--- config.mk ---
export PLATFORM = ihp-sg13g2
export DESIGN_NAME = branch_resolve_flat
export DESIGN_NICKNAME = d
export VERILOG_FILES = /design/src/rtl/branch_resolve_if.sv /design/src/rtl/branch_resolve.sv /design/src/flat_wrapper.sv
export SDC_FILE = /design/constraint.sdc
export NUM_CORES = 1
export LEC_CHECK = 0
export BUFFER_PORTS_ARGS = -buffer_cell sg13g2_buf_2
export CAP_MARGIN = 20
export CORE_AREA = 18 18 149 152
export DETAILED_ROUTE_END_ITERATION = 8
export DIE_AREA = 0 0 167 170
export PLACE_DENSITY = 0.85
export SLEW_MARGIN = 0
export SYNTH_ARGS = -nofsm -noshare
export SYNTH_HDL_FRONTEND = slang
export SYNTH_SLANG_ARGS = --single-unit
export TNS_END_PERCENT = 20
--- constraint.sdc ---
create_clock -name clk -period 4.77 [get_ports clk]
set_input_delay 0.954 -clock clk [delete_from_list [all_inputs] [get_ports clk]]
set_output_delay 0.954 -clock clk [all_outputs]
set_load 0.01 [all_outputs]
--- src/rtl/branch_resolve_if.sv ---
`default_nettype none
// ============================================================================
// Module      : branch_resolve_if
// Description : Execute-stage control-transfer bus between the pipeline and
//               the branch resolution unit. The optional statistics outputs
//               exist only when BRANCH_STATS_EN is defined.
// Revision    : 1.0 - initial release
// ============================================================================
interface branch_resolve_if #(
    parameter int DWIDTH = 32,
    parameter int AWIDTH = 32
);
    logic              valid_i;
    logic [6:0]        opcode_i;
    logic [2:0]        funct3_i;
    logic              breq_i;
    logic              brlt_i;
    logic [AWIDTH-1:0] pc_i;
    logic [DWIDTH-1:0] imm_i;
    logic [DWIDTH-1:0] rs1_i;
    logic              stall_i;
    logic [AWIDTH-1:0] pc_o;
    logic              redirect_o;
    logic              flush_o;
    logic              taken_o;
`ifdef BRANCH_STATS_EN
    logic [31:0]       branch_cnt_o;
    logic [31:0]       taken_cnt_o;

    modport master (
        output valid_i, opcode_i, funct3_i, breq_i, brlt_i, pc_i, imm_i, rs1_i, stall_i,
        input  pc_o, redirect_o, flush_o, taken_o, branch_cnt_o, taken_cnt_o
    );
    modport slave (
        input  valid_i, opcode_i, funct3_i, breq_i, brlt_i, pc_i, imm_i, rs1_i, stall_i,
        output pc_o, redirect_o, flush_o, taken_o, branch_cnt_o, taken_cnt_o
    );
`else
    modport master (
        output valid_i, opcode_i, funct3_i, breq_i, brlt_i, pc_i, imm_i, rs1_i, stall_i,
        input  pc_o, redirect_o, flush_o, taken_o
    );
    modport slave (
        input  valid_i, opcode_i, funct3_i, breq_i, brlt_i, pc_i, imm_i, rs1_i, stall_i,
        output pc_o, redirect_o, flush_o, taken_o
    );
`endif
endinterface
`default_nettype wire

--- src/rtl/branch_resolve.sv ---
`default_nettype none
// ============================================================================
// Module      : branch_resolve
// Description : Resolves execute-stage branches/jumps, owns the fetch PC and
//               squashes younger stages for FLUSH_CYCLES after a redirect.
//               Define BRANCH_STATS_EN to add saturating branch counters.
// Revision    : 1.0 - initial release
// ============================================================================
module branch_resolve #(
    parameter int                DWIDTH       = 32,
    parameter int                AWIDTH       = 32,
    parameter logic [AWIDTH-1:0] BASEADDR     = AWIDTH'(32'h01000000),
    parameter int                FLUSH_CYCLES = 2
) (
    input  wire               clk,
    input  wire               reset,
    branch_resolve_if.slave   bus
);
    localparam logic [6:0] c_op_branch  = 7'b1100011;
    localparam logic [6:0] c_op_jal     = 7'b1101111;
    localparam logic [6:0] c_op_jalr    = 7'b1100111;
    localparam logic [0:0] c_run        = 1'b0;
    localparam logic [0:0] c_flush      = 1'b1;
    localparam logic [2:0] c_flush_load = 3'(FLUSH_CYCLES);

    logic [0:0]        r_state;
    logic [0:0]        w_state_nxt;
    logic [2:0]        r_cnt;
    logic [2:0]        w_cnt_nxt;
    logic [AWIDTH-1:0] r_pc;
    logic              r_redirect;
    logic              r_taken;
    logic              w_flush;
    logic              w_taken;
    logic              w_accept;
    logic              w_redirect_now;
    logic [AWIDTH-1:0] w_imm_a;
    logic [AWIDTH-1:0] w_rs1_a;
    logic [AWIDTH-1:0] w_jalr_sum;
    logic [AWIDTH-1:0] w_target;

    // Bring the operand-width immediate and rs1 onto the PC width
    generate
        if (DWIDTH >= AWIDTH) begin : g_addr_trunc
            assign w_imm_a = bus.imm_i[AWIDTH-1:0];
            assign w_rs1_a = bus.rs1_i[AWIDTH-1:0];
        end else begin : g_addr_sext
            assign w_imm_a = {{(AWIDTH-DWIDTH){bus.imm_i[DWIDTH-1]}}, bus.imm_i};
            assign w_rs1_a = {{(AWIDTH-DWIDTH){1'b0}}, bus.rs1_i};
        end
    endgenerate

    assign w_jalr_sum     = w_rs1_a + w_imm_a;
    assign w_target       = (bus.opcode_i == c_op_jalr)
                          ? (w_jalr_sum & {{(AWIDTH-1){1'b1}}, 1'b0})
                          : (bus.pc_i + w_imm_a);
    assign w_accept       = bus.valid_i & ~bus.stall_i & (r_state == c_run);
    assign w_redirect_now = w_accept & w_taken;

    // Taken decision from opcode, funct3 and the upstream comparator flags
    always_comb begin
        w_taken = 1'b0;
        case (bus.opcode_i)
            c_op_branch: begin
                case (bus.funct3_i)
                    3'b000:         w_taken = bus.breq_i;
                    3'b001:         w_taken = ~bus.breq_i;
                    3'b100, 3'b110: w_taken = bus.brlt_i;
                    3'b101, 3'b111: w_taken = ~bus.brlt_i;
                    default:        w_taken = 1'b0;
                endcase
            end
            c_op_jal, c_op_jalr: w_taken = 1'b1;
            default:             w_taken = 1'b0;
        endcase
    end

    // FSM state and flush counter register
    always_ff @(posedge clk) begin
        if (reset) begin
            r_state <= c_run;
            r_cnt   <= 3'd0;
        end else begin
            r_state <= w_state_nxt;
            r_cnt   <= w_cnt_nxt;
        end
    end

    // Next state: a taken accept opens a flush window; each unstalled cycle consumes one slot
    always_comb begin
        w_state_nxt = r_state;
        w_cnt_nxt   = r_cnt;
        if (!bus.stall_i) begin
            case (r_state)
                c_run: begin
                    if (w_redirect_now) begin
                        w_state_nxt = c_flush;
                        w_cnt_nxt   = c_flush_load;
                    end
                end
                c_flush: begin
                    w_cnt_nxt = r_cnt - 3'd1;
                    if (r_cnt <= 3'd1) begin
                        w_state_nxt = c_run;
                        w_cnt_nxt   = 3'd0;
                    end
                end
                default: begin
                    w_state_nxt = c_run;
                    w_cnt_nxt   = 3'd0;
                end
            endcase
        end
    end

    // Moore output: squash younger stages for the whole flush window
    always_comb begin
        w_flush = 1'b0;
        if (r_state == c_flush) begin
            w_flush = 1'b1;
        end
    end

    // Fetch PC, one-cycle redirect pulse and last resolution
    always_ff @(posedge clk) begin
        if (reset) begin
            r_pc       <= BASEADDR;
            r_redirect <= 1'b0;
            r_taken    <= 1'b0;
        end else begin
            r_redirect <= w_redirect_now;
            if (!bus.stall_i) begin
                r_pc <= w_redirect_now ? w_target : (r_pc + AWIDTH'(4));
            end
            if (w_accept) begin
                r_taken <= w_taken;
            end
        end
    end

    assign bus.pc_o       = r_pc;
    assign bus.redirect_o = r_redirect;
    assign bus.flush_o    = w_flush;
    assign bus.taken_o    = r_taken;

`ifdef BRANCH_STATS_EN
    logic [31:0] r_branch_cnt;
    logic [31:0] r_taken_cnt;
    logic        w_branch_acc;

    assign w_branch_acc = w_accept & (bus.opcode_i == c_op_branch);

    // Saturating counts of accepted conditional branches and of those taken
    always_ff @(posedge clk) begin
        if (reset) begin
            r_branch_cnt <= 32'd0;
            r_taken_cnt  <= 32'd0;
        end else begin
            if (w_branch_acc && (r_branch_cnt != 32'hFFFFFFFF)) begin
                r_branch_cnt <= r_branch_cnt + 32'd1;
            end
            if (w_branch_acc && w_taken && (r_taken_cnt != 32'hFFFFFFFF)) begin
                r_taken_cnt <= r_taken_cnt + 32'd1;
            end
        end
    end

    assign bus.branch_cnt_o = r_branch_cnt;
    assign bus.taken_cnt_o  = r_taken_cnt;
`endif
endmodule
`default_nettype wire

--- src/flat_wrapper.sv ---
// flat-port wrapper written by rule: the top's interface ports become plain ports
module branch_resolve_flat 
#(
    parameter int                DWIDTH       = 32,
    parameter int                AWIDTH       = 32,
    parameter logic [AWIDTH-1:0] BASEADDR     = AWIDTH'(32'h01000000),
    parameter int                FLUSH_CYCLES = 2
)
  (clk, reset, bus_valid_i, bus_opcode_i, bus_funct3_i, bus_breq_i, bus_brlt_i, bus_pc_i, bus_imm_i, bus_rs1_i, bus_stall_i, bus_pc_o, bus_redirect_o, bus_flush_o, bus_taken_o);
  branch_resolve_if #(.DWIDTH(DWIDTH), .AWIDTH(AWIDTH)) bus_i ();
  input  wire clk;
  input  wire reset;
  input wire logic [$bits(bus_i.valid_i)-1:0] bus_valid_i;
  input wire logic [$bits(bus_i.opcode_i)-1:0] bus_opcode_i;
  input wire logic [$bits(bus_i.funct3_i)-1:0] bus_funct3_i;
  input wire logic [$bits(bus_i.breq_i)-1:0] bus_breq_i;
  input wire logic [$bits(bus_i.brlt_i)-1:0] bus_brlt_i;
  input wire logic [$bits(bus_i.pc_i)-1:0] bus_pc_i;
  input wire logic [$bits(bus_i.imm_i)-1:0] bus_imm_i;
  input wire logic [$bits(bus_i.rs1_i)-1:0] bus_rs1_i;
  input wire logic [$bits(bus_i.stall_i)-1:0] bus_stall_i;
  output wire logic [$bits(bus_i.pc_o)-1:0] bus_pc_o;
  output wire logic [$bits(bus_i.redirect_o)-1:0] bus_redirect_o;
  output wire logic [$bits(bus_i.flush_o)-1:0] bus_flush_o;
  output wire logic [$bits(bus_i.taken_o)-1:0] bus_taken_o;
  assign bus_i.valid_i = bus_valid_i;
  assign bus_i.opcode_i = bus_opcode_i;
  assign bus_i.funct3_i = bus_funct3_i;
  assign bus_i.breq_i = bus_breq_i;
  assign bus_i.brlt_i = bus_brlt_i;
  assign bus_i.pc_i = bus_pc_i;
  assign bus_i.imm_i = bus_imm_i;
  assign bus_i.rs1_i = bus_rs1_i;
  assign bus_i.stall_i = bus_stall_i;
  assign bus_pc_o = bus_i.pc_o;
  assign bus_redirect_o = bus_i.redirect_o;
  assign bus_flush_o = bus_i.flush_o;
  assign bus_taken_o = bus_i.taken_o;
  branch_resolve #(.DWIDTH(DWIDTH), .AWIDTH(AWIDTH), .BASEADDR(BASEADDR), .FLUSH_CYCLES(FLUSH_CYCLES)) u_core (.clk(clk), .reset(reset), .bus(bus_i));
endmodule
--- ihp-sg13g2_excerpts/config.mk ---
# Excerpt of ihp-sg13g2/config.mk
# The design's config.mk overrides what is set with ?=.
export DONT_USE_CELLS += \
sg13g2_lgcp_1 \
sg13g2_sighold \
sg13g2_slgcp_1 \
sg13g2_dfrbp_2
export CORE_MARGIN ?= 17.5
export PLACE_DENSITY ?= 0.65
export MIN_ROUTING_LAYER    ?= Metal2
export MAX_ROUTING_LAYER    ?= Metal5
--- ihp-sg13g2_excerpts/tech.lef ---
# Excerpt of ihp-sg13g2/lef/sg13g2_tech.lef
LAYER Metal1
  TYPE ROUTING ;
  DIRECTION HORIZONTAL ;
  PITCH 0.42 ;
  WIDTH 0.16 ;
END Metal1
LAYER Metal2
  TYPE ROUTING ;
  DIRECTION VERTICAL ;
  PITCH 0.48 ;
  WIDTH 0.20 ;
END Metal2
LAYER Metal3
  TYPE ROUTING ;
  DIRECTION HORIZONTAL ;
  PITCH 0.42 ;
  WIDTH 0.20 ;
END Metal3
LAYER Metal4
  TYPE ROUTING ;
  DIRECTION VERTICAL ;
  PITCH 0.48 ;
  WIDTH 0.20 ;
END Metal4
LAYER Metal5
  TYPE ROUTING ;
  DIRECTION HORIZONTAL ;
  PITCH 0.42 ;
  WIDTH 0.20 ;
END Metal5
# Excerpt of ihp-sg13g2/lef/sg13g2_stdcell.lef
SITE CoreSite
  CLASS CORE ;
  SIZE 0.48 BY 3.78 ;
END CoreSite
--- ihp-sg13g2_excerpts/setRC.tcl ---
# Excerpt of ihp-sg13g2/setRC.tcl
# kohm/um and pF/um, for estimates until the routed wires are extracted.
set_layer_rc -layer Metal2 -resistance 2.53519E-03 -capacitance 1.69121E-04
set_layer_rc -layer Metal3 -resistance 1.54329E-03 -capacitance 1.82832E-04
set_layer_rc -layer Metal4 -resistance 6.31424E-04 -capacitance 1.66454E-04
set_layer_rc -layer Metal5 -resistance 6.84051E-04 -capacitance 8.57431E-05
set_wire_rc -signal -resistance 2.07259E-03 -capacitance 1.73072E-04
set_wire_rc -clock -resistance 2.48603E-03 -capacitance 1.44812E-04
--- ihp-sg13g2_excerpts/cells.lib ---
/* Excerpt of the cell library that the flow read, with its values unchanged. It holds, for a
   selection of cell families, the type with the most instances after synthesis of the first run. It
   also covers part of the worst setup path after synthesis of the first run. Some of that path's
   arcs have their delay table, with only the index points near the path's slews and loads. Where
   several tables fit an arc's edges, the slowest sets its delay; tables that set no delay on this
   path are left out. Further tables are examples, with their first few index points only.
   Everything else is left out. */
/* ihp-sg13g2/lib/sg13g2_stdcell_typ_1p20V_25C.lib */
library (sg13g2_stdcell_typ_1p20V_25C) {
  delay_model : table_lookup;
  capacitive_load_unit (1,pf);
  leakage_power_unit : "1pW";
  time_unit : "1ns";
  voltage_unit : "1V";
  input_threshold_pct_fall : 50;
  input_threshold_pct_rise : 50;
  nom_temperature : 25;
  nom_voltage : 1.2;
  output_threshold_pct_fall : 50;
  output_threshold_pct_rise : 50;
  slew_lower_threshold_pct_fall : 20;
  slew_lower_threshold_pct_rise : 20;
  slew_upper_threshold_pct_fall : 80;
  slew_upper_threshold_pct_rise : 80;
  operating_conditions (sg13g2_stdcell_typ_1p20V_25C) {
    process : 1;
    temperature : 25;
    voltage : 1.2;
  }
  power_lut_template (POWER_7x7ds1) {
    variable_1 : input_transition_time;
    variable_2 : total_output_net_capacitance;
  }
  lu_table_template (TIMING_DELAY_7x7ds1) {
    variable_1 : input_net_transition;
    variable_2 : total_output_net_capacitance;
  }
  cell (sg13g2_a21oi_1) {
    area : 9.072;
    cell_leakage_power : 114.477;
    pin (Y) {
      direction : "output";
      function : "!((A1*A2)+B1)";
      max_capacitance : 0.3;
      internal_power () {
        related_pin : "B1";
        rise_power (POWER_7x7ds1) {
          index_1 ("0.0186, 0.0966");
          index_2 ("0.001, 0.0234, 0.039");
          values ( \
            "0.00220478, 0.00264468, 0.0026041", \
            "0.00214634, 0.00240001, 0.00244723" \
          );
        }
      }
    }
    pin (A1) {
      direction : "input";
      capacitance : 0.00301392;
    }
    pin (A2) {
      direction : "input";
      capacitance : 0.00304949;
    }
    pin (B1) {
      direction : "input";
      capacitance : 0.00287829;
    }
  }
  cell (sg13g2_a221oi_1) {
    area : 14.5152;
    pin (Y) {
      direction : "output";
      function : "!((A1*A2)+(B1*B2)+C1)";
      max_capacitance : 0.3;
      timing () {
        related_pin : "A1";
        timing_sense : negative_unate;
        timing_type : combinational;
        when : "(A2 * B1 * !B2 * !C1)";
        cell_rise (TIMING_DELAY_7x7ds1) {
          index_1 ("0.0186, 0.0966");
          index_2 ("0.001, 0.0234");
          values ( \
            "0.10679, 0.30735", \
            "0.135137, 0.3378" \
          );
        }
      }
    }
    pin (A1) {
      direction : "input";
      capacitance : 0.00296655;
    }
    pin (A2) {
      direction : "input";
      capacitance : 0.00300247;
    }
    pin (B1) {
      direction : "input";
      capacitance : 0.00292453;
    }
    pin (B2) {
      direction : "input";
      capacitance : 0.00302059;
    }
    pin (C1) {
      direction : "input";
      capacitance : 0.0028559;
    }
  }
  cell (sg13g2_and2_1) {
    area : 9.072;
    pin (X) {
      direction : "output";
      function : "(A*B)";
      max_capacitance : 0.3;
      timing () {
        related_pin : "A";
        timing_sense : positive_unate;
        timing_type : combinational;
        cell_rise (TIMING_DELAY_7x7ds1) {
          index_1 ("0.0966, 0.174, 0.3294");
          index_2 ("0.001, 0.0234");
          values ( \
            "0.0984872, 0.168245", \
            "0.119611, 0.190195", \
            "0.149466, 0.222967" \
          );
        }
      }
    }
    pin (A) {
      direction : "input";
      capacitance : 0.00254256;
    }
    pin (B) {
      direction : "input";
      capacitance : 0.00253612;
    }
  }
  cell (sg13g2_buf_4) {
    area : 14.5152;
    pin (X) {
      direction : "output";
      function : "A";
      max_capacitance : 1.2;
      timing () {
        related_pin : "A";
        timing_sense : positive_unate;
        timing_type : combinational;
        cell_fall (TIMING_DELAY_7x7ds1) {
          index_1 ("0.0186, 0.0966, 0.174");
          index_2 ("0.001, 0.0936, 0.156");
          values ( \
            "0.0624446, 0.126646, 0.162059", \
            "0.0998451, 0.165055, 0.200625", \
            "0.124525, 0.191821, 0.227359" \
          );
        }
      }
    }
    pin (A) {
      direction : "input";
      capacitance : 0.00370215;
    }
  }
  cell (sg13g2_mux2_1) {
    area : 18.144;
    pin (X) {
      direction : "output";
      function : "(!S*A0)+(S*A1)";
      max_capacitance : 0.3;
      timing () {
        related_pin : "S";
        timing_sense : positive_unate;
        timing_type : combinational;
        when : "(!A0 * A1)";
        cell_fall (TIMING_DELAY_7x7ds1) {
          index_1 ("0.0186, 0.0966, 0.174");
          index_2 ("0.001, 0.0234");
          values ( \
            "0.108231, 0.174103", \
            "0.13872, 0.20482", \
            "0.160688, 0.228133" \
          );
        }
      }
    }
    pin (A0) {
      direction : "input";
      capacitance : 0.00278055;
    }
    pin (A1) {
      direction : "input";
      capacitance : 0.00288461;
    }
    pin (S) {
      direction : "input";
      capacitance : 0.00505031;
    }
  }
  cell (sg13g2_nand2_1) {
    area : 7.2576;
    cell_leakage_power : 81.2456;
    pin (Y) {
      direction : "output";
      function : "!(A*B)";
      max_capacitance : 0.3;
    }
    pin (A) {
      direction : "input";
      capacitance : 0.00288593;
    }
    pin (B) {
      direction : "input";
      capacitance : 0.00297812;
    }
  }
  cell (sg13g2_nor2_1) {
    area : 7.2576;
    cell_leakage_power : 82.9235;
    pin (Y) {
      direction : "output";
      function : "!(A+B)";
      max_capacitance : 0.3;
    }
    pin (A) {
      direction : "input";
      capacitance : 0.00304068;
    }
    pin (B) {
      direction : "input";
      capacitance : 0.00291906;
    }
  }
  cell (sg13g2_o21ai_1) {
    area : 9.072;
    cell_leakage_power : 126.64;
    pin (Y) {
      direction : "output";
      function : "!((A1+A2)*B1)";
      max_capacitance : 0.3;
      timing () {
        related_pin : "A1";
        timing_sense : negative_unate;
        timing_type : combinational;
        cell_rise (TIMING_DELAY_7x7ds1) {
          index_1 ("0.0966, 0.174");
          index_2 ("0.001, 0.0234");
          values ( \
            "0.0953483, 0.256032", \
            "0.113884, 0.283765" \
          );
        }
      }
      internal_power () {
        related_pin : "B1";
        rise_power (POWER_7x7ds1) {
          index_1 ("0.0186, 0.0966, 0.174");
          index_2 ("0.001, 0.0234");
          values ( \
            "0.00172614, 0.00224959", \
            "0.00156982, 0.00200902", \
            "0.00172095, 0.00186158" \
          );
        }
      }
    }
    pin (A1) {
      direction : "input";
      capacitance : 0.00337155;
    }
    pin (A2) {
      direction : "input";
      capacitance : 0.0033406;
    }
    pin (B1) {
      direction : "input";
      capacitance : 0.00320963;
    }
  }
  cell (sg13g2_or2_1) {
    area : 9.072;
    pin (X) {
      direction : "output";
      function : "(A+B)";
      max_capacitance : 0.3;
      timing () {
        related_pin : "A";
        timing_sense : positive_unate;
        timing_type : combinational;
        cell_fall (TIMING_DELAY_7x7ds1) {
          index_1 ("0.0186, 0.0966");
          index_2 ("0.001, 0.0234");
          values ( \
            "0.0927283, 0.157376", \
            "0.122088, 0.187558" \
          );
        }
      }
    }
    pin (A) {
      direction : "input";
      capacitance : 0.00246875;
    }
    pin (B) {
      direction : "input";
      capacitance : 0.00229712;
    }
  }
}
After elaboration in Yosys (flattened, before gate mapping). Cells that the tools add are included.

Add/sub/neg operators: 4. Magnitude comparators: 1. Eq/ne operators: 9. Mux-type cells: 11. Bitwise gates (word level): 7. Reduce and logical (&&, ||, !) cells: 5.

Operator list (count): adder 32 bit (2); two-way mux 32 bit (2); adder 32 x 3 -> 32 bit, second input constant (1); == test 7 bit, second input constant (3); == test 3 bit, second input constant (4); two-way mux 3 bit (2); one-hot mux 3 bit (2 select lines) (1); OR reduction 2 bit (3); NOT 1 bit (4); one-hot mux 1 bit (2 select lines) (2); one-hot mux 1 bit (4 select lines) (1); AND 1 bit (3); == test 3 x 1 -> 1 bit, second input constant (1); less-or-equal comparator 3 x 1 -> 1 bit, second input constant (1); logical NOT 3 bit (1); two-way mux 1 bit (3); subtractor 3 x 1 -> 3 bit, second input constant (1); != test 2 x 1 -> 1 bit, second input constant (1); AND reduction 2 bit (1).

Register bits after elaboration: 38. Input port bits: 112. Output and inout bits: 35.

Longest topological paths before layout. Gate-level depths: netlist of the first run.

Depth after elaboration: 7. Depth in mapped cells: 16. Mapped depth without buffers: 13.

Least setup slack after synthesis of the first run. OpenSTA, ideal clock, no wires.

Path kind: input to register. Start: input bus_imm_i[0]. End: register u_core.r_pc[31] (netlist: u_core.bus.pc_o[31]). Setup time: 117 ps. Data arrival time: 2847 ps. Setup slack: 1806 ps. Cell stages on the path: 15. Path buffers: 2. Path through: buf_8 > a22oi_1 > o21ai_1 > o21ai_1 > buf_4 > a221oi_1 > o21ai_1 > a221oi_1 > a22oi_1 > o21ai_1 > nor4_1 > or2_1 > mux2_1 > a221oi_1 > and2_1.

Word-level cells in the longest chain between the ends: 3. Elaborated cells between the ends (all ways): 4. Classes of those cells: 2 x add/sub; 2 x mux.

RTL lines: from (decl) (RTL line flat_wrapper.sv:19) `input wire logic [$bits(bus_i.imm_i)-1:0] bus_imm_i;`; adder 32 bit (on tied branches) (RTL line branch_resolve.sv:56, branch_resolve.sv:53); two-way mux 32 bit * (RTL line branch_resolve.sv:55) `? (w_jalr_sum & {{(AWIDTH-1){1'b1}}, 1'b0})`; two-way mux 32 bit * (RTL line branch_resolve.sv:133) `r_pc <= w_redirect_now ? w_target : (r_pc + AWIDTH'(4));`; to (signal assigned) (RTL line branch_resolve.sv:133); to (decl) (RTL line branch_resolve.sv:30) `logic [AWIDTH-1:0] r_pc;`.

Mark *: on every way between the ends. The rest lies on a longest branch, timed or not. A chain may end at the register's enable or synchronous reset.

Worst setup path after layout of the first run.
Start: input bus_imm_i[12]. End: register u_core.r_pc[31] (netlist: u_core.bus.pc_o[31]).

Same word-level chain as after synthesis.

Use of the excerpt's cells after synthesis of the first run.
Instances and area: o21ai_1 (count 108, area of all instances 979.8 um^2); a21oi_1 (count 98, area of all instances 889.1 um^2); nor2_1 (count 90, area of all instances 653.2 um^2); nand2_1 (count 79, area of all instances 573.4 um^2); a221oi_1 (count 28, area of all instances 406.4 um^2); and2_1 (count 24, area of all instances 217.7 um^2); or2_1 (count 19, area of all instances 172.4 um^2); mux2_1 (count 8, area of all instances 145.2 um^2); buf_4 (count 2, area of all instances 29.0 um^2); types not in the excerpt (21) (count 437, area of all instances 5994.1 um^2); total (count 893, area of all instances 10060.1 um^2).

Cell delays on the worst setup path before layout of the first run. OpenSTA, ideal clock, no wires.

Path kind: input to register. Arrival at the input port: 0.9540 ns.

Arc by arc: buf_8 (pins A -> X, edge in and out rise -> rise, input slew 0.0000 ns, load 0.0205 pF, cell delay 0.0544 ns); a22oi_1 (pins B1 -> Y, edge in and out rise -> fall, input slew 0.0229 ns, load 0.0060 pF, cell delay 0.0616 ns); o21ai_1 (pins A2 -> Y, edge in and out fall -> rise, input slew 0.0588 ns, load 0.0068 pF, cell delay 0.1155 ns); o21ai_1 (pins A2 -> Y, edge in and out rise -> fall, input slew 0.1078 ns, load 0.0036 pF, cell delay 0.0767 ns); buf_4 (pins A -> X, edge in and out fall -> fall, input slew 0.0441 ns, load 0.0169 pF, cell delay 0.0858 ns); a221oi_1 (pins A1 -> Y, edge in and out fall -> rise, input slew 0.0288 ns, load 0.0095 pF, cell delay 0.1864 ns); o21ai_1 (pins A1 -> Y, edge in and out rise -> fall, input slew 0.1870 ns, load 0.0142 pF, cell delay 0.1619 ns); a221oi_1 (pins B2 -> Y, edge in and out fall -> rise, input slew 0.1176 ns, load 0.0144 pF, cell delay 0.2631 ns); a22oi_1 (pins B1 -> Y, edge in and out rise -> fall, input slew 0.2488 ns, load 0.0116 pF, cell delay 0.1550 ns); o21ai_1 (pins A1 -> Y, edge in and out fall -> rise, input slew 0.1190 ns, load 0.0112 pF, cell delay 0.1751 ns); nor4_1 (pins B -> Y, edge in and out rise -> fall, input slew 0.1508 ns, load 0.0025 pF, cell delay 0.0818 ns); or2_1 (pins A -> X, edge in and out fall -> fall, input slew 0.0509 ns, load 0.0106 pF, cell delay 0.1327 ns); mux2_1 (pins S -> X, edge in and out fall -> fall, input slew 0.0501 ns, load 0.0029 pF, cell delay 0.1262 ns); a221oi_1 (pins B1 -> Y, edge in and out fall -> rise, input slew 0.0353 ns, load 0.0025 pF, cell delay 0.1150 ns); and2_1 (pins A -> X, edge in and out rise -> rise, input slew 0.1028 ns, load 0.0014 pF, cell delay 0.1015 ns).

Data arrival time: 2.8469 ns. Required time: 4.6533 ns. Setup slack: 1.8064 ns.

==> results.toml, run 1 <==
[routing]
vias = 6148
wl_metal4_um = 687
drc = 0
routed-wl-metal3_mm = 9.43
avgRoutedWirePerCell_um = 21.0
routed_via_density = 5.93
top_layer_used = "Metal4"
detail-route-antenna-nets = 0
metal2_length_mm = 11.7
drt_wl_total_mm = 21.8
drt_iter0_markers = 307
drt_first_pass_iters = 5

[outcome]
run_status = "complete, no violations"

[clocking]
cts_tree = "done"
ctsResizeCount = 0
clk_pin_slew_ns = 0.04
cts-root-buf = "buf_4"
cts_made_buffers = 9
cts_hold_buffers = 0
clock-sinks = 38
post-cts-setup-buffers = 0
clk_path_buf_depth = 2
htree_levels = 3
clk_latency_ns = 0.23

[grt]
grt_pass1_wl_mm = 35.2
grt.total_usage_pct = 10.3
grt_max_degree = 9
grt_pass1_vias = 6051
grt_overflow = 0
antenna_found_initial = 0

[yosys]
netlist_area_um2 = 10100
synthFlopType = "dfrbpq_1"
yosys.cell_count.top_type = "o21ai_1"
ys_warn_count = 1
synthTopCellsByCount = "o21ai_1, a21oi_1, nor2_1"
ys_seq_area_share_pct = 18.5
avgSynthCellArea_um2 = 11.3
synth_top_area_share_pct = 18.5
postSynthCellCount = 893
ys_ff_latch = 38
synth_area_leaders = "dfrbpq_1, o21ai_1, xnor2_1, a21oi_1, nor2_1"
synth_top_area_cell = "dfrbpq_1"
synth_cell_type_count = 30

[layout]
fin_nets = 1149
area_growth_pct = 12.8
fin_util_pct = 65.7
n_antenna_cell = 0
design_area_um2 = 11400
drive_gt1_share_pct = 14.9

[floorplan]
tapcell.inserted = 0
rows = 35
fp.dieArea_um2 = 28400
die_h_um = 170
die_w_um = 167
start_util_pct = 58.2
io_pins = 147
core_um2 = 17300

[sta]
slew_violations = 0
finalSetupViolations = 0
setup_tns_ns = 0
rsz0062_at_grt = "no"
final.min_clock_period_ns = 3.35
post-route-period-util_pct = 70.2
max_slew_margin_pct = 83.4
finalClockSkew_ns = 0.00759
fmax_mhz = 299
tightest_slew_ns = 0.415
hold_viol_final = 0
drv_fanout = 0

[pwr]
power_leakage_nw = 408
p_per_area_nw_per_um2 = 76.3
ir_drop_mv = 4.46

[min_path]
hold_end = "u_core.r_cnt[2]"
min_path_cells = 2
hold_path_startpoint = "u_core.r_cnt[2]"
hold_class = "flip-flop to flip-flop"

[place]
gp_congestion = 0.543
port_buffers = 146
placed_area_um2 = 11200
hpwl_mm = 18.2

[worst_setup_path]
timing.rr.end = "u_core.bus.pc_o[29]"
crit_path_start_kind = "input port"
crit_type = "input port to flip-flop"
reg2reg_from = "u_core.bus.pc_o[2]"
end_kind = "flip-flop"
r2r_cells = 11
crit_arrival_ns = 3.46
r2r_setup_slack_ns = 2.47
crit_required_ns = 4.89
crit_path_max_fanout = 8

[run]
cap_violations = 0
[worst max path at each step]
stage	from	end	cells past startpoint
after floorplan	bus_imm_i[0]	u_core.bus.pc_o[31]	15
after global placement	bus_imm_i[1]	u_core.bus.pc_o[31]	14
after detailed placement	bus_imm_i[12]	u_core.bus.pc_o[31]	15
after CTS	bus_imm_i[12]	u_core.bus.pc_o[31]	15
after global routing	bus_imm_i[12]	u_core.bus.pc_o[31]	15
final	bus_imm_i[12]	u_core.bus.pc_o[31]	15
[logic make-up after synthesis]
family,Yosys count,share of synthesized area [%]
simple gates,340,28.9
compound gates,276,27.6
buf+inv,134,9.65
xor+xnor,96,13.9
flops,38,18.5
mux,8,1.44
other cells,1,0.0721
[critical path, cell delays in order]
cell and delay, ns:
buf_2 0.06, buf_1 0.14, nor2_1 0.09, nor4_1 0.26, nand3_1 0.12, a221oi_1 0.25, o21ai_1 0.23, a221oi_1 0.33
a22oi_1 0.19, o21ai_1 0.23, nor4_1 0.10, or2_1 0.15, mux2_1 0.13, a221oi_1 0.13, and2_1 0.11
[power by group]
group / internal, mW / switching [mW] / total (mW)
registers: 0.431 / 0.00188 / 0.433
logic: 0.124 / 0.160 / 0.284
clock network: 0.0705 / 0.0782 / 0.149
[layout make-up]
type / instances / area [um^2]
clock inverter: 2 / 10.9
tie: 38 / 276
multi-input combinational: 720 / 7220
timing repair buffer: 184 / 1600
fill: 1018 / 5920
inverter: 46 / 250
sequential: 38 / 1860
clock buffer: 9 / 131
[stage by stage]
| step | hold WS (ns) | setup slack (ns) | power [mW] | instances |
|---|---|---|---|---|
| floorplan | 0.256 | 1.81 | 0.649 | 930 |
| global placement | 0.268 | 1.31 | 0.715 | 1026 |
| detailed placement | 0.276 | 1.13 | 0.720 | 1026 |
| CTS | 0.287 | 1.37 | 0.867 | 1037 |
| global route | 0.301 | 1.15 | 0.913 | 1037 |
| finish | 0.292 | 1.42 | 0.866 | 1037 |
[state kept, by name, indices dropped and copies added, names as in the netlist]
signal                 count
u_core.bus.pc_o           32
u_core.r_cnt               3
u_core.bus.redirect_o      1
u_core.bus.taken_o         1
u_core.r_state             1
[layout by cell type, fill, tap and decap left out, types with 28 or more instances in the layout]
cell      count
buf_1        38
nand3_1      30
nand2_1      79
inv_1        48
xnor2_1      63
nor2_1       90
a21oi_1      98
tiehi        38
nor3_1       35
buf_2       146
a221oi_1     28
dfrbpq_1     38
o21ai_1     108
xor2_1       33
[metal layers]
| metal | GRT usage [%] | vias up |
|---|---|---|
| Metal5 | 0 | - |
| Metal4 | 0.0983 | 0 |
| Metal3 | 16.0 | 148 |
| Metal2 | 26.4 | 2663 |
| Metal1 | - | 3337 |
Note: power is estimated with default switching activity, not from simulation.
==> run 2: changes to the inputs <==
--- a/config.mk
+++ b/config.mk
@@ -7,10 +7,10 @@
 export LEC_CHECK = 0
 export BUFFER_PORTS_ARGS = -buffer_cell sg13g2_buf_2
 export CAP_MARGIN = 20
-export CORE_AREA = 18 18 149 152
+export CORE_AREA = 18 18 151 154
 export DETAILED_ROUTE_END_ITERATION = 8
-export DIE_AREA = 0 0 167 170
-export PLACE_DENSITY = 0.85
+export DIE_AREA = 0 0 169 172
+export PLACE_DENSITY = 0.83
 export SLEW_MARGIN = 0
 export SYNTH_ARGS = -nofsm -noshare
 export SYNTH_HDL_FRONTEND = slang
==> constraint.sdc (replaced) <==
create_clock -name clk -period 3.1 [get_ports clk]
set_input_delay 0.62 -clock clk [delete_from_list [all_inputs] [get_ports clk]]
set_output_delay 0.62 -clock clk [all_outputs]
set_load 0.01 [all_outputs]
==> results.toml, run 2 (synthesis results as in run 1) <==
[min_path]
hold_path_startpoint = "u_core.r_cnt[2]"
hold_class = "flip-flop to flip-flop"

[pwr]
power_leakage_nw = 416
ir_drop_mv = 1.71
p_per_area_nw_per_um2 = 117
total_power_mw = 1.33

[worst_setup_path]
crit_type = "input port to flip-flop"
crit_top_cell = "a221oi_1"
reg2reg_from = "u_core.bus.pc_o[2]"
crit_required_ns = 3.21
slowest_delay_ns = 0.27
crit_arrival_ns = 2.89
crit_path_start_kind = "input port"
crit_chain = "buf_2, xnor2_1, nor4_1, nand3_1, a221oi_1, o21ai_1, a221oi_1, a22oi_1, o21ai_1, nor4_1, or2_1, mux2_1, a221oi_1, and2_1"
cp_top_family = "compound AO/OA/AOI/OAI gates"
cp-startpoint = "bus_imm_i[13]"
cp_num_buf_inv = 1
cp_slowest_cell = "a221oi_1"
crit_path_max_fanout = 8
end_kind = "flip-flop"

[floorplan]
rows = 35
die_w_um = 169
io_pins = 147
start_util_pct = 57.4
fp.dieArea_um2 = 29100
die_h_um = 172
tapcell.inserted = 0
core_um2 = 17500

[sta]
final.min_clock_period_ns = 2.78
hold_viol_final = 0
rsz0062_at_grt = "no"
drv_fanout = 0
slew_violations = 0
finalClockSkew_ns = 0.00325
fmax_mhz = 360
hold_slack_ns = 0.300
finalSetupViolations = 0
fin_ws_ns = 0.321
max_slew_margin_pct = 83.0
tightest_slew_ns = 0.426
setup_tns_ns = 0
post-route-period-util_pct = 89.7

[layout]
fin_nets = 1157
fin_util_pct = 65.1
n_fill_cell = 1034
n_antenna_cell = 0
fin_cells = 1045
drive_gt1_share_pct = 15.1
final_cell_mix = "buf_2, o21ai_1, a21oi_1, nor2_1, nand2_1"
design_area_um2 = 11400
area_growth_pct = 13.5
layout_commonest_cell = "buf_2"
largest_register_ffs = 32

[clocking]
clk_pin_slew_ns = 0.04
clk_path_buf_depth = 2
cts-root-buf = "buf_4"
ctsResizeCount = 0
clock-sinks = 38
htree_levels = 3
cts_tree = "done"
post-cts-setup-buffers = 0
clk_latency_ns = 0.23
cts_made_buffers = 9
cts_hold_buffers = 0

[routing]
vias = 6200
detail-route-antenna-nets = 0
drt_iter0_markers = 269
drt_wl_total_mm = 22.1
drc = 0
drt_first_pass_iters = 5
routed_via_density = 5.93
avgRoutedWirePerCell_um = 21.1

[grt]
grt_pass1_wl_mm = 35.3
antenna_found_initial = 0
grt_overflow = 0
grt_pass1_vias = 5952
grt.total_usage_pct = 10.2
grt_max_degree = 9

[run]
cap_violations = 0

[place]
dpl_worst_slack_ns = 0.0895
hpwl_mm = 18.5
port_buffers = 146
gp_congestion = 0.507
dp_cells = 1034
placed_area_um2 = 11300

[outcome]
run_status = "complete, no violations"
run 2: changes by cell type in the layout (fill, tap and decap cells not counted):
cell / delta
buf_1: +5
buf_2: +3
run 2: per-layer routing:
layer / GRT usage, % / vias to the layer above / share of wire, % / routed length, um
Metal1: - / 3356 / - / -
Metal2: 26.1 / 2693 / 53 / 11600
Metal3: 16.1 / 151 / 43 / 9540
Metal4: 0.0643 / 0 / 4.0 / 885
Metal5: 0 / - / 0 / 0
run 2: tightest hold or removal path, stage by stage (launching register included):
cell	delay, ns
dfrbpq_1	0.20
nand2_1	0.04
a21oi_1	0.03
run 2: path summary, 6_finish.rpt:
path,to,slack (ns),cells past startpoint
setup / recovery,u_core.bus.pc_o[31],0.32,14
hold / removal,u_core.r_cnt[2],0.30,2
setup reg to reg,u_core.bus.pc_o[29],0.85,11
hold reg to reg,u_core.r_cnt[2],0.30,2
run 2: where the power goes:
part,internal [mW],switching [mW],total [mW]
logic,0.194,0.247,0.441
registers,0.664,0.00268,0.667
clock network,0.108,0.115,0.224
total,0.966,0.365,1.33
run 2: area by class of cell:
type                            instances  area [um^2]  area share (%)
Sequential cell                        38         1860            16.3
Clock inverter                          2         10.9          0.0954
Tie cell                               38          276            2.42
Timing Repair Buffer                  192         1660            14.6
Multi-Input combinational cell        720         7220            63.3
Inverter                               46          250            2.19
Clock buffer                            9          131            1.14
==> run 3: changes to the inputs <==
--- a/config.mk
+++ b/config.mk
@@ -5,12 +5,12 @@
 export SDC_FILE = /design/constraint.sdc
 export NUM_CORES = 1
 export LEC_CHECK = 0
-export BUFFER_PORTS_ARGS = -buffer_cell sg13g2_buf_2
 export CAP_MARGIN = 20
-export CORE_AREA = 18 18 151 154
+export CORE_AREA = 18 18 149 152
 export DETAILED_ROUTE_END_ITERATION = 8
-export DIE_AREA = 0 0 169 172
-export PLACE_DENSITY = 0.83
+export DIE_AREA = 0 0 167 170
+export DONT_BUFFER_PORTS = 1
+export PLACE_DENSITY = 0.75
 export SLEW_MARGIN = 0
 export SYNTH_ARGS = -nofsm -noshare
 export SYNTH_HDL_FRONTEND = slang
==> results.toml, run 3 (synthesis results as in run 1) <==
[outcome]
run_status = "complete, no violations"

[layout]
largest_register_ffs = 32
drive_gt1_share_pct = 1.02
multiInputGateArea_um2 = 7220
ff_latch_area_um2 = 1860
n_antenna_cell = 0
fin_cells = 883
fin_nets = 995
area_growth_pct = -0.920
design_area_um2 = 9970
layout_commonest_cell = "o21ai_1"
fin_util_pct = 57.7
final_cell_mix = "o21ai_1, a21oi_1, nor2_1, nand2_1, xnor2_1"
n_fill_cell = 1048

[floorplan]
tapcell.inserted = 0
io_pins = 147
fp.dieArea_um2 = 28400
die_h_um = 170
core_um2 = 17300
rows = 35
start_util_pct = 58.2
die_w_um = 167

[worst_setup_path]
cp.depth = 13
end_kind = "flip-flop"
crit_path_max_fanout = 5
crit_type = "input port to flip-flop"
cp_slowest_cell = "a221oi_1"
crit_required_ns = 3.21
crit_arrival_ns = 2.81
cp_top_family = "compound AO/OA/AOI/OAI gates"
cp_num_buf_inv = 0
crit_path_start_kind = "input port"
slowest_delay_ns = 0.34
r2r_cells = 11
crit_chain = "nand3_1, a21oi_1, nand4_1, nand4_1, a221oi_1, nor3_1, a22oi_1, a221oi_1, a21oi_1, o21ai_1, nand2b_1, mux2_1, and2_1"

[sta]
slew_violations = 0
final.min_clock_period_ns = 2.70
hold_slack_ns = 0.285
setup_tns_ns = 0
tightest_slew_ns = 0.404
max_slew_margin_pct = 83.9
rsz0062_at_grt = "no"
drv_fanout = 0
hold_viol_final = 0
finalSetupViolations = 0
fin_ws_ns = 0.402
fmax_mhz = 371
finalClockSkew_ns = 0.00371
post-route-period-util_pct = 87.0

[grt]
antenna_found_initial = 0
grt_max_degree = 28
grt_overflow = 0
grt_pass1_vias = 5572
grt_pass1_wl_mm = 35.9
grt.total_usage_pct = 10.7

[pwr]
ir_drop_mv = 1.39
total_power_mw = 1.24
power_leakage_nw = 479
internal_power_mw = 0.927
switchingPower_mw = 0.310
clkPwrFrac_pct = 18.5
p_per_area_nw_per_um2 = 124
p_seq_share_pct = 54.0
netSwitchingFraction_pct = 25.1
combPwrFrac_pct = 27.5

[run]
cap_violations = 0

[clocking]
ctsResizeCount = 0
htree_levels = 3
post-cts-setup-buffers = 0
clk_pin_slew_ns = 0.04
cts_hold_buffers = 0
cts-root-buf = "buf_4"
clk_path_buf_depth = 2
clk_latency_ns = 0.23
cts_tree = "done"
cts_made_buffers = 9
clock-sinks = 38

[place]
placed_area_um2 = 9830
gp_congestion = 0.565
dpl_worst_slack_ns = 0.137
hpwl_mm = 18.6
dp_cells = 872
port_buffers = 0

[routing]
routed_via_density = 6.75
drt_iter0_markers = 392
detail-route-antenna-nets = 0
wl_metal4_mm = 1.32
top_layer_used = "Metal4"
metal2_length_mm = 11.3
drt_first_pass_iters = 5
drc = 0
drt_wl_total_mm = 22.7
avgRoutedWirePerCell_um = 25.7
vias = 5957
routed-wl-metal3_mm = 10.0

[min_path]
min_path_cells = 2
hold_class = "flip-flop to flip-flop"
[run 3: cell count changes in the layout (fill, tap and decap cells not counted)]
| cell | before | now |
|---|---|---|
| buf_2 | 149 | 0 |
| buf_1 | 43 | 30 |
[run 3: power by group through the flow]
stage                     Sequential [mW]  Combinational, mW  Clock, mW
final                               0.668              0.341      0.229
after global routing                0.668              0.381      0.255
after CTS                           0.668              0.339      0.237
after detailed placement            0.677              0.338          0
after global placement              0.676              0.328          0
after floorplan                     0.674              0.325          0
[run 3: worst reg2reg max path: stages, from the launching register on]
cell,delay (ns)
dfrbpq_1,0.27
and3_1,0.20
and4_1,0.23
and2_1,0.19
nand4_1,0.26
nor2_1,0.17
nand3_1,0.21
nor3_1,0.23
nand3_1,0.15
a21o_1,0.14
a221oi_1,0.15
a21oi_1,0.09
[run 3: path summary, 6_finish.rpt]
| path | from | slack, ns | to |
|---|---|---|---|
| setup / recovery | bus_pc_i[0] | 0.40 | u_core.bus.pc_o[31] |
| hold / removal | u_core.r_cnt[2] | 0.28 | u_core.r_cnt[2] |
| setup reg to reg | u_core.bus.pc_o[2] | 0.66 | u_core.bus.pc_o[29] |
| hold reg to reg | u_core.r_cnt[2] | 0.28 | u_core.r_cnt[2] |
[run 3: area by class of cell]
type,instances,share of cell area [%]
clock buffer,9,1.31
sequential,38,18.7
clock inverter,2,0.109
inverter,46,2.51
tie,38,2.77
timing repair buffer,30,2.18
multi-input combinational,720,72.4
[run 3: layer usage]
layer / vias to the layer above / global-route usage, %
Metal2: 2702 / 27.6
Metal1: 3025 / -
Metal4: 0 / 0.344
Metal3: 230 / 16.4
Metal5: - / 0
